--- config.mk ---
export PLATFORM = asap7
export DESIGN_NAME = fp16_mul_arbiter
export DESIGN_NICKNAME = d
export VERILOG_FILES = /design/src/rtl/fp16_mul_arbiter.sv
export SDC_FILE = /design/constraint.sdc
export NUM_CORES = 1
export LEC_CHECK = 0
export BUFFER_PORTS_ARGS = -buffer_cell BUFx2_ASAP7_75t_R
export CAP_MARGIN = 20
export CORE_MARGIN = 0.75
export CORE_UTILIZATION = 40
export CORNER = TC
export DETAILED_ROUTE_END_ITERATION = 16
export PLACE_DENSITY = 0.61
export SYNTH_ARGS = -nofsm -noshare
export SYNTH_HDL_FRONTEND = slang
export SYNTH_SLANG_ARGS = --single-unit
--- constraint.sdc ---
# times in ps, capacitances in fF
create_clock -name CLK -period 300 [get_ports CLK]
set_clock_uncertainty 10 [all_clocks]
set_input_delay 60 -clock CLK [delete_from_list [all_inputs] [get_ports CLK]]
set_output_delay 60 -clock CLK [all_outputs]
set_load 1 [all_outputs]
--- src/rtl/fp16_mul_arbiter.sv ---
// Two-requester arbiter in front of one shared fp16 multiplier, with credit-limited per-requester result FIFOs.
// Define FP16_ARB_FIXED_PRIO_EN to give requester 0 fixed priority instead of round-robin.
module fp16_mul_arbiter #(
  parameter int LAT   = 1,
  parameter int DEPTH = 4
) (
  input  logic        CLK,
  input  logic        RESETn,
  input  logic        req0_valid,
  input  logic        req1_valid,
  output logic        req0_ready,
  output logic        req1_ready,
  input  logic [15:0] req0_a,
  input  logic [15:0] req0_b,
  input  logic [15:0] req1_a,
  input  logic [15:0] req1_b,
  output logic        res0_valid,
  output logic        res1_valid,
  input  logic        res0_ready,
  input  logic        res1_ready,
  output logic [15:0] res0_data,
  output logic [15:0] res1_data,
  output logic [15:0] mul_a,
  output logic [15:0] mul_b,
  input  logic [15:0] mul_prod
);
  localparam int CW = $clog2(DEPTH + 1);
  localparam int AW = (DEPTH > 1) ? $clog2(DEPTH) : 1;

  logic [1:0]    w_elig;
  logic [1:0]    w_gnt;
  logic [1:0]    w_hs;
  logic [1:0]    w_push;
  logic [1:0]    w_pop;
  logic [1:0]    w_resReady;
  logic [CW-1:0] r_credit [2];
  logic [CW-1:0] r_cnt [2];
  logic [AW-1:0] r_wr [2];
  logic [AW-1:0] r_rd [2];
  logic [15:0]   r_mem [2][DEPTH];
  logic [LAT:0]  r_tagV;
  logic [LAT:0]  r_tagId;
  logic [15:0]   r_mulA;
  logic [15:0]   r_mulB;

  // Credits count buffered plus in-flight products, so a push can never find its FIFO full.
  assign w_elig[0] = req0_valid & (r_credit[0] < CW'(DEPTH));
  assign w_elig[1] = req1_valid & (r_credit[1] < CW'(DEPTH));

`ifdef FP16_ARB_FIXED_PRIO_EN
  assign w_gnt[0] = w_elig[0];
  assign w_gnt[1] = w_elig[1] & ~w_elig[0];
`else
  logic r_last;

  assign w_gnt[0] = w_elig[0] & (~w_elig[1] | r_last);
  assign w_gnt[1] = w_elig[1] & (~w_elig[0] | ~r_last);

  always_ff @(posedge CLK or negedge RESETn) begin
    if (!RESETn) begin
      r_last <= 1'b1;
    end else if (|w_hs) begin
      r_last <= w_hs[1];
    end
  end
`endif

  assign req0_ready = RESETn & w_gnt[0];
  assign req1_ready = RESETn & w_gnt[1];
  assign w_hs       = {req1_ready, req0_ready};
  assign w_resReady = {res1_ready, res0_ready};

  // Tag stage 0 sits beside the operand registers; stage LAT lines up with a valid mul_prod.
  always_ff @(posedge CLK or negedge RESETn) begin
    if (!RESETn) begin
      r_tagV  <= '0;
      r_tagId <= '0;
      r_mulA  <= 16'h0000;
      r_mulB  <= 16'h0000;
    end else begin
      r_tagV  <= {r_tagV[LAT-1:0], |w_hs};
      r_tagId <= {r_tagId[LAT-1:0], w_hs[1]};
      if (w_hs[0]) begin
        r_mulA <= req0_a;
        r_mulB <= req0_b;
      end else if (w_hs[1]) begin
        r_mulA <= req1_a;
        r_mulB <= req1_b;
      end
    end
  end

  assign mul_a     = r_mulA;
  assign mul_b     = r_mulB;
  assign w_push[0] = r_tagV[LAT] & ~r_tagId[LAT];
  assign w_push[1] = r_tagV[LAT] & r_tagId[LAT];
  assign w_pop[0]  = (r_cnt[0] != '0) & w_resReady[0];
  assign w_pop[1]  = (r_cnt[1] != '0) & w_resReady[1];

  always_ff @(posedge CLK or negedge RESETn) begin
    if (!RESETn) begin
      for (int i = 0; i < 2; i++) begin
        r_credit[i] <= '0;
        r_cnt[i]    <= '0;
        r_wr[i]     <= '0;
        r_rd[i]     <= '0;
      end
    end else begin
      for (int i = 0; i < 2; i++) begin
        if (w_hs[i] && !w_pop[i]) begin
          r_credit[i] <= r_credit[i] + CW'(1);
        end else if (!w_hs[i] && w_pop[i]) begin
          r_credit[i] <= r_credit[i] - CW'(1);
        end
        if (w_push[i] && !w_pop[i]) begin
          r_cnt[i] <= r_cnt[i] + CW'(1);
        end else if (!w_push[i] && w_pop[i]) begin
          r_cnt[i] <= r_cnt[i] - CW'(1);
        end
        if (w_push[i]) begin
          r_wr[i] <= (r_wr[i] == AW'(DEPTH - 1)) ? '0 : r_wr[i] + AW'(1);
        end
        if (w_pop[i]) begin
          r_rd[i] <= (r_rd[i] == AW'(DEPTH - 1)) ? '0 : r_rd[i] + AW'(1);
        end
      end
    end
  end

  always_ff @(posedge CLK) begin
    for (int i = 0; i < 2; i++) begin
      if (w_push[i]) begin
        r_mem[i][r_wr[i]] <= mul_prod;
      end
    end
  end

  // Data is forced to zero whenever the head is empty so reset and idle outputs are deterministic.
  assign res0_valid = (r_cnt[0] != '0);
  assign res1_valid = (r_cnt[1] != '0);
  assign res0_data  = res0_valid ? r_mem[0][r_rd[0]] : 16'h0000;
  assign res1_data  = res1_valid ? r_mem[1][r_rd[1]] : 16'h0000;

endmodule
# ---- Word level (Yosys, flattened, before mapping)
# Memories as Yosys holds them, arrays and structs flattened.
# Index checks and enable logic that the tools add are counted.
dict set report classes {
  n_addsub 12
  n_mux 35
  bitwise_logic 20
  n_eq_ne 4
  magnitude_cmp 8
  n_reduce_logical 25
}
# operator count
set ops {}
lappend ops {{$mux W64} 4}
lappend ops {{$mux W16} 12}
lappend ops {{$bmux W16 S2} 2}
lappend ops {{$demux W16 S2} 2}
lappend ops {{$reduce_or A64 Y1} 1}
lappend ops {{$mux W3} 8}
lappend ops {{$add A3 B1 Y3 const B} 4}
lappend ops {{$ge A3 B3 Y1 const B} 4}
lappend ops {{$not A2 Y3} 4}
lappend ops {{$sub A3 B1 Y3 const B} 4}
lappend ops {{$and A1 B1 Y1} 10}
lappend ops {{$logic_and A1 B1 Y1} 10}
lappend ops {{$reduce_bool A2 Y1} 5}
lappend ops {{$add A2 B1 Y2 const B} 4}
lappend ops {{$eq A2 B2 Y1 const B} 4}
lappend ops {{$mux W2} 4}
lappend ops {{$logic_not A1 Y1} 6}
lappend ops {{$lt A3 B1 Y1 const B} 2}
lappend ops {{$lt A3 B3 Y1 const B} 2}
lappend ops {{$reduce_bool A3 Y1} 2}
lappend ops {{$not A1 Y1} 4}
lappend ops {{$mux W1} 3}
lappend ops {{$or A1 B1 Y1} 2}
lappend ops {{$reduce_or A2 Y1} 1}
dict set report totals {
  mem_bits_rw 128
  wordCells 118
  mem_count 1
  out_inout_bits 68
  ff_bits 57
  inputBits 86
}
# memory words width rd rd_ports_with_merged_regs write_ports line
set mem_list {}
lappend mem_list {r_mem 2 64 2 0 1 40} ;# logic [15:0] r_mem [2][DEPTH];

# ---- Longest topological paths before layout
# Gate-level depths: netlist of run 1.
dict set report logic_depth {
  depth_word 10
  ltp_mapped 9
  ltp_nobuf 7
}

# ---- Least setup slack after synthesis of run 1
# Ideal clock, no wire load.
dict set report synth_timing {
  kind {reg-to-reg}
  start {reg r_cnt[0] (netlist name)}
  end {reg r_cnt[2] (netlist name)}
  required_time_ps 281.4
  stages_incl_launch_ff 9
  setup_time_ps 8.6
  n_path_buf 1
  setup_slack_ps 17.4
  period_less_slack_ps 282.6
  t_arrival_ps 264.0
  path_cell_list {DFFASRHQNx1 -> AND3x1 -> OA21x2 -> BUFx2 -> FAx1 -> INVx1 -> AND4x1 -> AO21x1 -> XNOR2x2}
}
dict set report synth_between {
  elab_chain_len 5
  word_cells_on_any_way 10
  classes_between {add/sub: 2; mux: 2; bitwise: 1; reduce/logical: 5}
}
# item line
set synth_lines {}
lappend synth_lines {{start, declared} 37} ;# logic [CW-1:0] r_cnt [2];
lappend synth_lines {{start signal, assigned by index} 116} ;# r_cnt[i] <= r_cnt[i] + CW'(1);
lappend synth_lines {{start signal, assigned by index} 118} ;# r_cnt[i] <= r_cnt[i] - CW'(1);
lappend synth_lines {{branches (longest 5 deep; another with $sub A3 B1 Y3)} -}
# Several ways; the timed one is not identified. The select of a mux whose other input is x is not followed.
# A chain may end at the register's enable or synchronous reset.

# ---- Worst setup path in the final report of run 1
dict set report layout_timing {
  start {reg r_rd[2] (netlist name)}
  end {out res0_data[8]}
}
dict set report layout_between {
  elab_chain_len 5
}
# item line
set layout_lines {}
lappend layout_lines {{start, declared} 39} ;# logic [AW-1:0] r_rd [2];
lappend layout_lines {{start signal, assigned by index} 124} ;# r_rd[i] <= (r_rd[i] == AW'(DEPTH - 1)) ? '0 : r_rd[i] + AW'(1);
lappend layout_lines {{$not A2 Y3 (implied by the code)} 141} ;# assign res0_data = res0_valid ? r_mem[0][r_rd[0]] : 16'h0000;
lappend layout_lines {{$bmux W16 S2} 141}
lappend layout_lines {{$mux W16 (implied by the code) (2 in series)} 141}
lappend layout_lines {{$mux W16} 141}
lappend layout_lines {{end, declared} 21} ;# output logic [15:0] res0_data,
# No other way between the ends. The select of a mux whose other input is x is not followed.

==> results_dict.tcl, run 1 <==
set metrics [dict create \
    viasPerCell 6.628 \
    fp.dieW_um 19.42 \
    arrival_ps 293 \
    final_hold_viol_count 0 \
    max_cap_viol_count 0 \
    avgSynthCellArea_um2 0.1341 \
    wire_per_inst_um 1.989 \
    cp_num_buf_inv 3 \
    ios 154 \
    clockBufferDepth 2 \
    grt-ovfl-total 0 \
    drt-total-wl_mm 2.810 \
    antenna_left 0 \
    io_buffers 153 \
    max-vdd-ir-drop_mv 6.538 \
    start_util_pct 40.32 \
    cts_sinks 185 \
    netlist_area_um2 128.4 \
    synth_comb_area_leader "compound AO/OA/AOI/OAI gates" \
    grt_max_degree 33 \
    violations "setup timing" \
    r2r_setup_slack_ps 9 \
    power_uw 3964 \
    tightest_slew_ps 94.75 \
    path_cells "BUFx6f -> BUFx12f -> NAND2x2 -> OA211x2 -> OA21x2 -> BUFx3" \
    die_h_um 19.42 \
    dpl.hpwl_mm 1.761 \
    path_class "reg2out" \
    fmax_ghz 2.752 \
    cpPeakStageDelay_ps 59 \
    ys_ff_latch 185 \
    synth-simple-area-share_pct 17.87 \
    crit_path_max_fanout 8 \
    fin_crit_sh_pct 121.1 \
    end_kind "output port" \
    grt_pass1_vias 8567 \
    async_flop_share_pct 30.81 \
    synth_cell_types 37 \
    critPathLaunch "r_rd[2]" \
    p_leak_uw 0.1375 \
    synthAdderAreaFrac_pct 0.3179 \
    finalNetCount 1356 \
    timing.final.ws_setup_ps -63.36 \
    drive_gt1_share_pct 45.36 \
    cp_top_family "buffers and inverters" \
    cts_tree "done" \
    yosysWarningCount 1 \
    initialDrtViolationCount 255 \
    outcome "complete, but fails checks" \
    relSlewSlack_pct 70.39 \
    diodes 0 \
    hold_class "in2async" \
    core-area_um2 318.5 \
    critPathRequiredTime_ps 230 \
    layout_min_cycle_time_ps 363.4 \
    p_per_area_nw_per_um2 24520 \
    post-route-util_pct 50.75 \
    slew_violations 0 \
    path_clk_slew_ps 21 \
    clk_latency_ps 87 \
    gp_congestion 0.5418 \
    h-tree-depth 4 \
    area_growth_pct 25.87 \
    postSynthCellCount 958 \
    grt_pass1_wl_mm 4.399 \
    drc 0 \
    vias 9366 \
    root_buffer "BUFx4" \
    cts_made_buffers 17 \
    rsz0062_at_grt "yes" \
    setup_viol 36 \
    slowest_stage "DFFASRHQNx1" \
    timing.rr.start "r_cnt[1]" \
    synth_compound_area_share_pct 24.52 \
    die_area_um2 377.0 \
    dr.pass1.iters 4 \
    synth_xor_area_share_pct 2.384 \
    row_count 66 \
    start_kind "register" \
    grt_usage_pct 9.053 \
    ys_dominant_reg_cell "DFFHQNx1" \
    synth_seq_area_share_pct 45.89 \
]
power by group:
group          internal, uW  switching, uW
Sequential             1240            209
Clock                   267            314
Combinational          1140            792
what timing repair did:
item / in CTS / in global routing
resized for setup: 83 / 13
hold endpoints to repair: 131 / 3
hold buffers: 75 / 3
pin swaps: 14 / 24
endpoints found under the setup margin: 36 / 37
setup buffers: 15 / 5
gates cloned: 12 / 0
synthesized netlist by cell type, types with 2 or more instances:
cell | n | share of area, %
DFFASRHQNx1 | 57 | 17
BUFx3 | 16 | 1.1
INVx2 | 4 | 0.18
NAND3x1 | 3 | 0.37
NOR2x1 | 68 | 4.6
DFFHQNx1 | 128 | 29
AND3x1 | 20 | 1.4
OR3x1 | 15 | 1.0
AO32x1 | 23 | 2.1
XNOR2x2 | 15 | 1.9
XOR2x2 | 3 | 0.37
NAND2x1 | 129 | 8.8
FAx1 | 2 | 0.32
OA21x2 | 124 | 9.9
OA211x2 | 66 | 6.0
INVx1 | 120 | 4.1
OR2x2 | 3 | 0.20
OR4x2 | 3 | 0.27
BUFx12f | 2 | 0.41
BUFx6f | 10 | 1.1
AND3x2 | 2 | 0.16
AND4x1 | 2 | 0.16
AO21x1 | 90 | 6.1
BUFx2 | 35 | 2.0
AND2x2 | 6 | 0.41
state kept, by name, indices dropped and copies added, names as in the netlist:
name,cells
mul_a,16
mul_b,16
r_cnt,6
r_credit,6
r_last,1
r_mem,128
r_rd,4
r_tagId,2
r_tagV,2
r_wr,4
worst min-delay path: stages:
cell   delay, ps
BUFx2         14
BUFx2         21
BUFx3         37
routing by layer:
metal	vias to the layer above	global-route usage (%)	wire length, um
M7	-	0	0
M6	0	0	0
M5	0	1.966	61
M4	66	3.432	260
M3	505	17.59	1328
M2	5063	21.23	1159
M1	3732	-	-
cell usage in the layout, fill, tap and decap left out, types with 3 or more instances in the layout:
cell type	instances
NAND2x2	11
NOR2x1	68
BUFx3	52
BUFx12f	9
INVx1	115
BUFx6f	21
OR4x2	3
XOR2x2	3
BUFx10	16
AND3x1	17
INVx5	4
NAND2x1	118
OR3x1	15
INVx6	7
TIEHIx1	57
DFFASRHQNx1	57
INVx2	7
OA21x2	124
AND3x4	3
AO32x1	23
AO21x1	89
DFFHQNx1	128
AND2x4	3
OR2x2	3
XNOR2x2	15
AND2x2	4
BUFx2	214
OA211x2	66
stage by stage:
| step | instance area (um^2) | setup slack (ps) | hold WS, ps | std cells | TNS (ps) |
|---|---|---|---|---|---|
| after floorplan | 130.9 | 17.41 | 23.33 | 1014 | 0 |
| after global placement | 144.0 | 17.00 | 36.86 | 1272 | 0 |
| after detailed placement | 144.0 | 14.20 | 36.97 | 1272 | 0 |
| after CTS | 160.5 | -64.44 | 0.09461 | 1406 | -2033 |
| after global routing | 161.6 | -74.17 | 1.149 | 1413 | -2363 |
| final | 161.6 | -63.36 | 2.143 | 1413 | -1950 |
cell type report:
class	instances	area [um^2]
fillers	1646	156.9
multi-input cells	584	59.17
flip-flops and latches	185	58.93
repair buffers	298	25.81
inverters	124	5.642
well taps	132	3.849
clock buffers	17	3.368
tie cells	57	2.493
clock inverters	15	2.274
repair inverters	1	0.1166
kinds of logic after synthesis:
family,Yosys count
xor gates and xnor gates,19
AOI/OAI and AO/OA,307
adders and majority gates,2
DFF,185
and+or+nand+nor,256
other,1
buffers and inverters,188
final timing paths:
check | endpoint | depth (start not counted)
max | res0_data[8] | 6
max reg2reg | r_cnt[2] | 8
min reg2reg | r_tagId[1] | 1
min in group CLK | r_mem[0][92] | 3
max in group asynchronous | mul_b[8] | 5
min | mul_b[13] | 3
(Power assumes the default switching activity.)
==> run 2, diff against run 1 <==
RECOVER_POWER = 25   (was not set)
==> run 2 against run 1 <==
Against the previous run: the run still ends with setup timing unresolved; sequential cell count is the same; clock power is essentially flat; cell area shrank 0.16%; final cell count is the same; sequential share of layout area grew 0.059 points; total power is essentially flat; sequential power is essentially flat; largest cell class unchanged; largest power group unchanged.
==> results_dict.tcl, run 2 (same netlist as run 1, synthesis figures left out) <==
set metrics [dict create \
    design_area_um2 161.4 \
    die_area_um2 377.0 \
    grt-ovfl-total 0 \
    rsz0062_at_grt "yes" \
    diodes 0 \
    layout_min_cycle_time_ps 362.7 \
    setup_viol 36 \
    end_kind "output port" \
    initialDrtViolationCount 251 \
    outcome "complete, but fails checks" \
    io_buffers 153 \
    clk_latency_ps 87 \
    violations "setup timing" \
    layout_commonest_cell "BUFx2" \
    slew_violations 0 \
    relSlewSlack_pct 69.99 \
    start_util_pct 40.32 \
    min_from "mul_prod[12]" \
    vias 9364 \
    die_h_um 19.42 \
    clockBufferDepth 2 \
    tightest_slew_ps 96.02 \
    final_hold_viol_count 0 \
    drc 0 \
    max_cap_viol_count 0 \
    p_leak_uw 0.1370 \
    fillCellCount 1649 \
    cts_sinks 185 \
    max-vdd-ir-drop_mv 6.536 \
    timing.rr.start "r_cnt[5]" \
    root_buffer "BUFx4" \
    timing.final.ws_setup_ps -62.74 \
    row_count 66 \
    drt-total-wl_mm 2.811 \
    cts_made_buffers 17 \
    grt_pass1_vias 8567 \
    hold_ws_ps 9.564 \
    fmax_ghz 2.757 \
    fp.dieW_um 19.42 \
    antenna_left 0 \
    dpl_cell_area_um2 144.0 \
    post-route-util_pct 50.67 \
    crit_path_max_fanout 8 \
    place_ws_ps 14.20 \
    finalNetCount 1356 \
    largest_reg_flops 128 \
    core-area_um2 318.5 \
    cts_tree "done" \
    gp_congestion 0.5418 \
    start_kind "register" \
    area_growth_pct 25.67 \
    path_class "reg2out" \
    fin_crit_sh_pct 120.9 \
    power_uw 3960 \
    critPathLaunch "r_rd[2]" \
    arrival_ps 293 \
    h-tree-depth 4 \
    grt_pass1_wl_mm 4.399 \
    dr.pass1.iters 4 \
    viasPerCell 6.627 \
    dpl.hpwl_mm 1.761 \
    mostFrequentLayoutCells "BUFx2 (220), DFFHQNx1 (128), OA21x2 (124), NAND2x1 (118), INVx1 (115)" \
    ios 154 \
    grt_usage_pct 9.053 \
    hold_class "in2reg" \
    p_per_area_nw_per_um2 24540 \
    critPathRequiredTime_ps 230 \
    path_clk_slew_ps 20 \
    drive_gt1_share_pct 45.28 \
    wire_per_inst_um 1.989 \
    grt_max_degree 33 \
]
## run 2: cell types whose count changed in the layout (fill, tap and decap cells not counted)
cell | previous run | this run
BUFx3 | 52 | 47
AND3x1 | 17 | 18
BUFx2 | 214 | 220
BUFx6f | 21 | 20
AND3x4 | 3 | 2
## run 2: metal layers
layer	global-route usage, %	wire (um)
M2	21.23	1155
M3	17.59	1338
M4	3.432	255
M5	1.966	61
M6	0	0
M7	0	0
## run 2: critical path, stage by stage (launching register included)
cell and delay (ps):
DFFASRHQNx1 59, BUFx6f 28, BUFx12f 25, NAND2x1 10, OA211x2 35, OA21x2 24
BUFx2 19
## run 2: final timing paths
path | to | slack, ps | cells after the start
worst min register to register | r_tagId[1] | 31 | 1
worst max register to register | r_credit[4] | 7 | 6
max in group asynchronous | mul_b[8] | 158 | 5
worst max-delay path | res0_data[10] | -63 | 6
worst min-delay path | r_mem[0][92] | 10 | 3
min in group asynchronous | mul_b[13] | 12 | 3
## run 2: where the power goes
group,internal (uW),switching [uW]
clock network,267,314
registers,1240,208
logic,1140,792
total,2650,1310
## run 2: area by class of cell
type | instances | area, um^2 | share of cell area [%]
Timing Repair Buffer | 298 | 25.66 | 15.90
Tap cell | 132 | 3.849 | 2.385
Multi-Input combinational cell | 584 | 59.05 | 36.59
Inverter | 124 | 5.642 | 3.496
Sequential cell | 185 | 58.93 | 36.52
Clock inverter | 15 | 2.274 | 1.409
Timing Repair inverter | 1 | 0.1166 | 0.07227
Clock buffer | 17 | 3.368 | 2.087
Tie cell | 57 | 2.493 | 1.545
## run 2: stage by stage
stage | instances | setup TNS, ps
2_1_floorplan | 1014 | 0
3_3_place_gp | 1272 | 0
3_5_place_dp | 1272 | 0
4_1_cts | 1406 | -2033
5_1_grt | 1413 | -2402
6_report | 1413 | -1968
## run 2: repair_timing
action                                  CTS  global route
endpoints found under the setup margin   36            37
setup buffers                            15             5
gates resized for setup                  83            13
hold buffers                             75             3
pin swaps                                14            24
endpoints found under the hold margin   131             3
cloned                                   12             0
==> run 3, diff against run 2 <==
CORE_ASPECT_RATIO = 0.8   (was not set)
CTS_BUF_LIST = BUFx8_ASAP7_75t_R   (was not set)
==> run 3 against run 2 <==
Against the previous run: the run still ends with setup timing unresolved; via count shrank 0.49%; setup slack gained 20 ps; non-clock buffer count shrank 75; total power shrank 3.1%; cell area shrank 4.4%; die area is essentially flat; final cell count shrank 6.2%; clock power shrank 13%; critical path depth is the same; fmax grew 5.9%; worst hold slack lost 5.7 ps; clock-buffer cell count grew 1.
==> results_dict.tcl, run 3 (same netlist as run 1, synthesis figures left out) <==
set metrics [dict create \
    grt_max_degree 33 \
    seq_area_um2 58.93 \
    wire_per_inst_um 2.145 \
    p_comb_share_pct 49.1 \
    arrival_ps 273 \
    fmax_ghz 2.919 \
    path_clk_slew_ps 21 \
    p_per_area_nw_per_um2 24880 \
    area_growth_pct 20.15 \
    outcome "complete, but fails checks" \
    setup_viol 34 \
    dpl.hpwl_mm 1.769 \
    h-tree-depth 4 \
    clock_power_share_pct 13.2 \
    cts_tree "done" \
    fp.dieW_um 21.53 \
    start_util_pct 40.35 \
    gp_congestion 0.5613 \
    hold_class "in2reg" \
    dr_wl_m4_um 244 \
    grt_pass1_wl_mm 4.321 \
    switching_power_uw 1271 \
    die_h_um 17.53 \
    p_leak_uw 0.1290 \
    tightest_slew_ps 144.0 \
    ios 154 \
    slowest_stage "DFFASRHQNx1" \
    cp_num_buf_inv 3 \
    numPlacedInstances 1256 \
    p_int_uw 2568 \
    crit_path_max_fanout 9 \
    critPathRequiredTime_ps 230 \
    place_ws_ps 15.42 \
    dr.pass1.iters 4 \
    slew_violations 0 \
    drive_gt1_share_pct 41.51 \
    switching_share_pct 33.10 \
    diodes 0 \
    fin_crit_sh_pct 114.2 \
    cts_sinks 185 \
    core-area_um2 318.3 \
    dpl_cell_area_um2 143.4 \
    path_cells "BUFx6f -> BUFx12f -> NAND2x1 -> OA211x2 -> OA21x2 -> BUFx3" \
    max_cap_viol_count 0 \
    end_kind "output port" \
    rsz0062_at_grt "yes" \
    io_buffers 153 \
    grt_usage_pct 9.117 \
    fillCellCount 1672 \
    largest_reg_flops 128 \
    grt_pass1_vias 8331 \
    cpPeakStageDelay_ps 60 \
    drc 0 \
    path_class "reg2out" \
    setup-tns-final_ps -1253 \
    pwr-share-seq_pct 37.6 \
    row_count 59 \
    initialDrtViolationCount 244 \
    final_hold_viol_count 0 \
    finalNetCount 1282 \
    relSlewSlack_pct 55.01 \
    final_cells 1325 \
    multiInputGateArea_um2 58.92 \
    layout_min_cycle_time_ps 342.6 \
    max-vdd-ir-drop_mv 8.472 \
    grt-ovfl-total 0 \
    layout_commonest_cell "BUFx2" \
    start_kind "register" \
    timing.final.ws_setup_ps -42.59 \
    wl_m2_mm 1.224 \
    drt-total-wl_mm 2.842 \
    cts_made_buffers 17 \
    cp_top_family "buffers and inverters" \
    post-route-util_pct 48.48 \
    vias 9318 \
    die_area_um2 377.4 \
    antenna_left 0 \
    mostFrequentLayoutCells "BUFx2 (142), DFFHQNx1 (128), OA21x2 (124), INVx1 (119), NAND2x1 (118)" \
    clockBufferDepth 2 \
    routed-wl-m3_mm 1.248 \
    design_area_um2 154.3 \
    clk_latency_ps 64 \
    viasPerCell 7.032 \
    root_buffer "BUFx8" \
    violations "setup timing" \
]
## run 3: routing by layer
metal	GRT usage, %	part of all wire (%)	vias to the layer above
M1	-	-	3587
M6	0	0	0
M5	2.690	4.4	0
M3	16.15	44	492
M7	0	0	-
M2	23.73	43	5088
M4	2.499	8.6	151
## run 3: final timing paths
check,start,endpoint,slack (ps),cells after the start
max,r_rd[0],res1_data[8],-43,6
min,req1_b[3],mul_b[3],4,2
max reg2reg,r_credit[5],r_credit[4],9,8
min reg2reg,r_tagId[0],r_tagId[1],37,1
max in group asynchronous,RESETn,mul_b[11],191,3
min in group asynchronous,RESETn,r_last,14,3
## run 3: power groups by stage
| stage | Clock (uW) | Sequential [uW] | Combinational (uW) |
|---|---|---|---|
| 6_report | 507 | 1450 | 1890 |
| 5_1_grt | 537 | 1460 | 1980 |
| 4_1_cts | 513 | 1440 | 1830 |
| 3_5_place_dp | 0 | 1470 | 1680 |
| 3_3_place_gp | 0 | 1470 | 1670 |
| 2_1_floorplan | 0 | 1460 | 1320 |
## run 3: final cells by class
cell class | count | share of cell area [%]
Timing Repair inverter | 2 | 0.09449
Sequential cell | 185 | 38.19
Multi-Input combinational cell | 584 | 38.18
Clock buffer | 18 | 2.041
Tie cell | 57 | 1.616
Inverter | 124 | 3.619
Tap cell | 118 | 2.230
Timing Repair Buffer | 223 | 12.96
Clock inverter | 14 | 1.058
## run 3: metrics by stage
stage / hold WS, ps / total power (uW)
2_1_floorplan: 23.33 / 2774
3_3_place_gp: 37.87 / 3140
3_5_place_dp: 37.73 / 3142
4_1_cts: 0.6981 / 3786
5_1_grt: 0.01617 / 3982
6_report: 3.842 / 3839
## run 3: timing repair
item / 4_1_cts / 5_1_grt
resized for setup: 60 / 37
hold buffers: 2 / 9
gates cloned: 11 / 2
setup buffers: 12 / 2
endpoints found under the setup margin: 36 / 37
endpoints found under the hold margin: 1 / 9
pin swaps: 2 / 16
## run 3: worst reg2reg max path: stages, from the launching register on
cell and delay (ps):
DFFASRHQNx1 65, BUFx3 25, AND3x4 25, BUFx3 20, OA211x2 43, INVx2 13
FAx1 40, OA21x2 24, AOI21x1 12
